**config.mk**
```make
export PLATFORM = asap7
export DESIGN_NAME = clock_base_top
export DESIGN_NICKNAME = d
export VERILOG_FILES = /design/src/rtl/clock_base_top.sv
export SDC_FILE = /design/constraint.sdc
export NUM_CORES = 1
export LEC_CHECK = 0
export ABC_AREA = 1
export BUFFER_PORTS_ARGS = -buffer_cell BUFx2_ASAP7_75t_R
export CAP_MARGIN = 20
export CORE_MARGIN = 1
export CORE_UTILIZATION = 40
export CORNER = BC
export DETAILED_ROUTE_END_ITERATION = 10
export PLACE_DENSITY_LB_ADDON = 0.05
export SETUP_SLACK_MARGIN = 50.0
export SLEW_MARGIN = 5
export SYNTH_ARGS = -nofsm -noshare
export SYNTH_HDL_FRONTEND = slang
export SYNTH_SLANG_ARGS = --single-unit
```
**constraint.sdc**
```tcl
# times in ps, capacitances in fF
create_clock -name CLK -period 230 [get_ports CLK]
set_clock_uncertainty 20 [all_clocks]
set_input_delay 46 -clock CLK [delete_from_list [all_inputs] [get_ports CLK]]
set_output_delay 46 -clock CLK [all_outputs]
set_load 2 [all_outputs]
```
**src/rtl/clock_base_top.sv**
```systemverilog
// UART (8N1) receiver + flag/length frame parser driving the board LEDs from a DEPTH-stage payload shift register.
// Latency: LEDs update 2 cycles after the byte's mid-stop sample; backpressure: none, the serial line cannot be stalled.
module clock_base_top #(
  parameter int         CLKS_PER_BIT = 1736,
  parameter logic [7:0] FLAG         = 8'h7E,
  parameter int         DEPTH        = 8
) (
  input  logic       CLK,
  input  logic       reset,
  input  logic       sw,
  input  logic       ct_UartRx,
  output logic [7:0] ct_Led
);

  localparam int CW = $clog2(CLKS_PER_BIT);
  localparam logic [CW-1:0] HALF_M1 = CW'(CLKS_PER_BIT / 2 - 1);
  localparam logic [CW-1:0] BIT_M1  = CW'(CLKS_PER_BIT - 1);

  typedef enum logic [1:0] {IDLE, START, DATA, STOP} rx_state_t;
  typedef enum logic [1:0] {HUNT, LEN, PAYLOAD}      parse_state_t;

  rx_state_t    rx_state;
  parse_state_t parse_state;

  logic          rx_meta;
  logic          rx_sync;
  logic [CW-1:0] clk_cnt;
  logic [2:0]    bit_cnt;
  logic [7:0]    rx_shift;
  logic          stop_err;
  logic          rx_valid;
  logic [7:0]    rx_byte;

  logic [7:0]    remaining;
  logic [7:0]    stage [DEPTH];
  logic [7:0]    raw_byte;
  logic [7:0]    frame_byte;

  // Receiver: every sample point is a multiple of CLKS_PER_BIT after the mid-start sample.
  always_ff @(posedge CLK) begin
    if (reset) begin
      rx_meta  <= 1'b1;
      rx_sync  <= 1'b1;
      rx_state <= IDLE;
      clk_cnt  <= '0;
      bit_cnt  <= '0;
      rx_shift <= '0;
      stop_err <= 1'b0;
      rx_valid <= 1'b0;
      rx_byte  <= '0;
    end else begin
      rx_meta  <= ct_UartRx;
      rx_sync  <= rx_meta;
      rx_valid <= 1'b0;
      case (rx_state)
        IDLE: begin
          if (!rx_sync) begin
            rx_state <= START;
            clk_cnt  <= '0;
          end
        end
        START: begin
          if (clk_cnt == HALF_M1) begin
            clk_cnt  <= '0;
            bit_cnt  <= '0;
            rx_state <= rx_sync ? IDLE : DATA;
          end else begin
            clk_cnt <= clk_cnt + CW'(1);
          end
        end
        DATA: begin
          if (clk_cnt == BIT_M1) begin
            clk_cnt  <= '0;
            rx_shift <= {rx_sync, rx_shift[7:1]};
            bit_cnt  <= bit_cnt + 3'd1;
            if (bit_cnt == 3'd7) rx_state <= STOP;
          end else begin
            clk_cnt <= clk_cnt + CW'(1);
          end
        end
        STOP: begin
          // A low stop bit drops the byte and holds off until the line returns high.
          if (stop_err) begin
            if (rx_sync) begin
              stop_err <= 1'b0;
              rx_state <= IDLE;
            end
          end else if (clk_cnt == BIT_M1) begin
            clk_cnt <= '0;
            if (rx_sync) begin
              rx_valid <= 1'b1;
              rx_byte  <= rx_shift;
              rx_state <= IDLE;
            end else begin
              stop_err <= 1'b1;
            end
          end else begin
            clk_cnt <= clk_cnt + CW'(1);
          end
        end
        default: rx_state <= IDLE;
      endcase
    end
  end

  always_ff @(posedge CLK) begin
    if (reset) begin
      parse_state <= HUNT;
      remaining   <= '0;
      raw_byte    <= '0;
      frame_byte  <= '0;
      for (int i = 0; i < DEPTH; i++) stage[i] <= '0;
    end else if (rx_valid) begin
      raw_byte <= rx_byte;
      case (parse_state)
        HUNT: begin
          if (rx_byte == FLAG) parse_state <= LEN;
        end
        LEN: begin
          // The length byte is never a flag, so 0x7E here means 126.
          remaining   <= rx_byte;
          parse_state <= (rx_byte == 8'd0) ? HUNT : PAYLOAD;
        end
        PAYLOAD: begin
          stage[0] <= rx_byte;
          for (int i = 1; i < DEPTH; i++) stage[i] <= stage[i-1];
          remaining <= remaining - 8'd1;
          if (remaining == 8'd1) begin
            frame_byte  <= rx_byte;
            parse_state <= HUNT;
          end
        end
        default: parse_state <= HUNT;
      endcase
    end
  end

  always_ff @(posedge CLK) begin
    if (reset) ct_Led <= 8'h00;
    else       ct_Led <= sw ? raw_byte : frame_byte;
  end

endmodule

```
==> metrics.txt <==
Reg2Reg Depth 8; Synth cell types 27; mean area per synthesized cell between 0.1 and 0.15 um2; Worst setup SP type flop; Worst EP required 254 ps; Setup Crit Path Kind reg -> reg; Min-Delay Path Class in -> reg; Setup TNS Final 0 ps; CTS Buf Count 9; CP Data Arrival Time between 200 and 250 ps; Final Power 1050 uW; 1st-iter DRT viols 36; global routing's busiest layer M3; clock sinks 70; # port buffers 11; Hold Vio Cnt, Final 0; Layout area overhead 25.8%; Net Sw Power 223 uW; dpl cells slightly above 500; hpwl dp 653 um; CTS H-tree depth 3; Worst Tran Pin Value 51.9 ps; Hold WS ~7.4 ps; RSZ-0062 raised after global routing yes; register area share after synthesis 38.2%; M4 Use GR around 1.6%; FP Rows 42; period utilisation layout 83.9%; final setup violation count 0; vias in the first global route 3294; status finished clean; Mapped Area 53.4 um2; CP endpoint kind flop; routed wire length 954 um; Slew headroom between 80% and 90%; critical-path maximum fanout 6; PwrDens approximately 16000 nW/um2; WL M3 approximately 520 um; chip width roughly 14 um; initial core utilization 40.9%; largest net degree at the start of global routing 19; CTS root buf BUFx4; wire length per cell 1.64 um; leakage 0.0494 uW; Via-to-Cell Ratio 6.10; global route overflow 0; M3 track demand over resource between 10% and 20%; Hold Path Stages 3; yosys synthesis warning count 1; first-pass GRT wire length 1560 um; peak supply drop about 5.6 mV; full die area 184 um2; most frequent cells in the layout INVx1, DFFHQNx1, BUFx3; final slew viol count 0; M2 Routed Length 372 um; floorplan die height approximately 14 um; Core Footprint about 130 um2; max cap viols 0; GRT Overall Usage approximately 6.8%; post-route ant nets 0; clock-pin slew on the worst setup and hold paths 18 ps; TritonRoute pass-1 iters 4; minimum clock period roughly 190 ps; Pint roughly 830 uW; Ports 12; DR vias about 3.6k; clock tree buffer depth 2; Skew-Pair Late Insertion Delay between 40 and 50 ps; Layout Utilization between 50% and 60%; Max Fclk slightly above 5000 MHz; CTS tree done; Synth Register Bits 70; Sw Share around a fifth; Inserted Diodes 0; M2 usage between 10 and 15%; Nets approximately 500; syn_nets 424; ratio of cells with drive above 1 in the final layout between 40% and 50%; post-synthesis cell count 420; Clock power frac around 49%; sequential share of power a little over two fifths; gpl congestion between 0.5 and 0.6; Gate power share about 7%; Final Non-Filler Cells 583; WL M4 around 42 um; Post-route DRC 0
-- through the flow --
step / worst slack [ps] / instance area (um2)
2_1_floorplan: 26.5 / 54.6
3_3_place_gp: 8.05 / 57.5
3_5_place_dp: 6.49 / 57.5
4_1_cts: 37.4 / 64.7
5_1_grt: 32.9 / 67.2
6_report: 37.1 / 67.2
-- layer usage --
| layer | vias up | share of wire (%) |
|---|---|---|
| M2 | 1914 | 39 |
| M7 | - | 0 |
| M1 | 1514 | - |
| M5 | 0 | 2.3 |
| M6 | 0 | 0 |
| M3 | 105 | 54 |
| M4 | 21 | 4.4 |
-- cell usage after synthesis (all sizes together) --
cell type,count,area share (%)
XNOR2,3,0.90
AND3,8,1.3
NOR2,43,7.3
OR3,2,0.33
DFFHQN,70,38
AND2,13,2.1
AO22,1,0.25
OR2,1,0.16
INV,68,5.9
BUF,19,3.8
XOR2,7,2.1
AND4,6,1.1
NAND3,9,2.7
AO21,22,3.6
AOI21,41,9.0
OAI21,29,6.3
OA211,12,2.6
OR4,3,0.57
OA21,29,5.5
NOR3,4,1.2
NAND2,30,4.9
-- area by class of cell --
type	instances	area (um2)
multi-input combinational	265	30.0
timing repair buffer	80	7.80
tap	84	2.45
fill	670	63.3
inverter	68	3.35
clock inverter	1	0.0729
sequential	70	20.6
clock buffer	15	2.81
-- final timing paths --
| path | start | end | slack [ps] |
|---|---|---|---|
| worst max-delay path | rx_state[0] | clk_cnt[8] | 37 |
| worst max register to register | rx_state[0] | clk_cnt[8] | 37 |
| worst min-delay path | reset | bit_cnt[1] | 7 |
| worst min register to register | rx_meta | rx_sync | 11 |
-- logic make-up after synthesis --
family                    synth area share (%)
AOI/OAI and AO/OA                         27.3
xor gates and xnor gates                  3.00
buffers and inverters                     9.69
DFF                                       38.2
and+or+nand+nor                           21.8
-- power by group through the flow --
stage	combinational (uW)	sequential [uW]	clock, uW
after detailed placement	61.4	481	0
final	74.6	464	516
after global routing	78.1	463	535
after floorplan	53.3	481	0
after CTS	71.7	464	521
after global placement	61.5	481	0
-- flip-flops by register name, summed over array words and instances, names as in the netlist, 2 cells and up --
register	count
bit_cnt	3
clk_cnt	11
ct_Led	8
frame_byte	8
parse_state	2
raw_byte	8
remaining	8
rx_byte	8
rx_shift	8
rx_state	2
-- worst max-delay path: stages, from the launching register on --
cell      delay (ps)
DFFHQNx2          51
AND3x4            23
AO21x2            21
BUFx6f            15
INVx8              6
NAND2x2            6
OAI21x1           14
BUFx6f            18
NOR2x2             9
-- repair_timing --
action,4_1_cts,5_1_grt
resized for setup,32,17
hold buffers,1,1
setup endpoints to repair,48,49
gates cloned,4,1
endpoints found under the hold margin,1,1
pin swaps,20,18
setup buffers,28,18
Power figures use the tool's default switching activity.
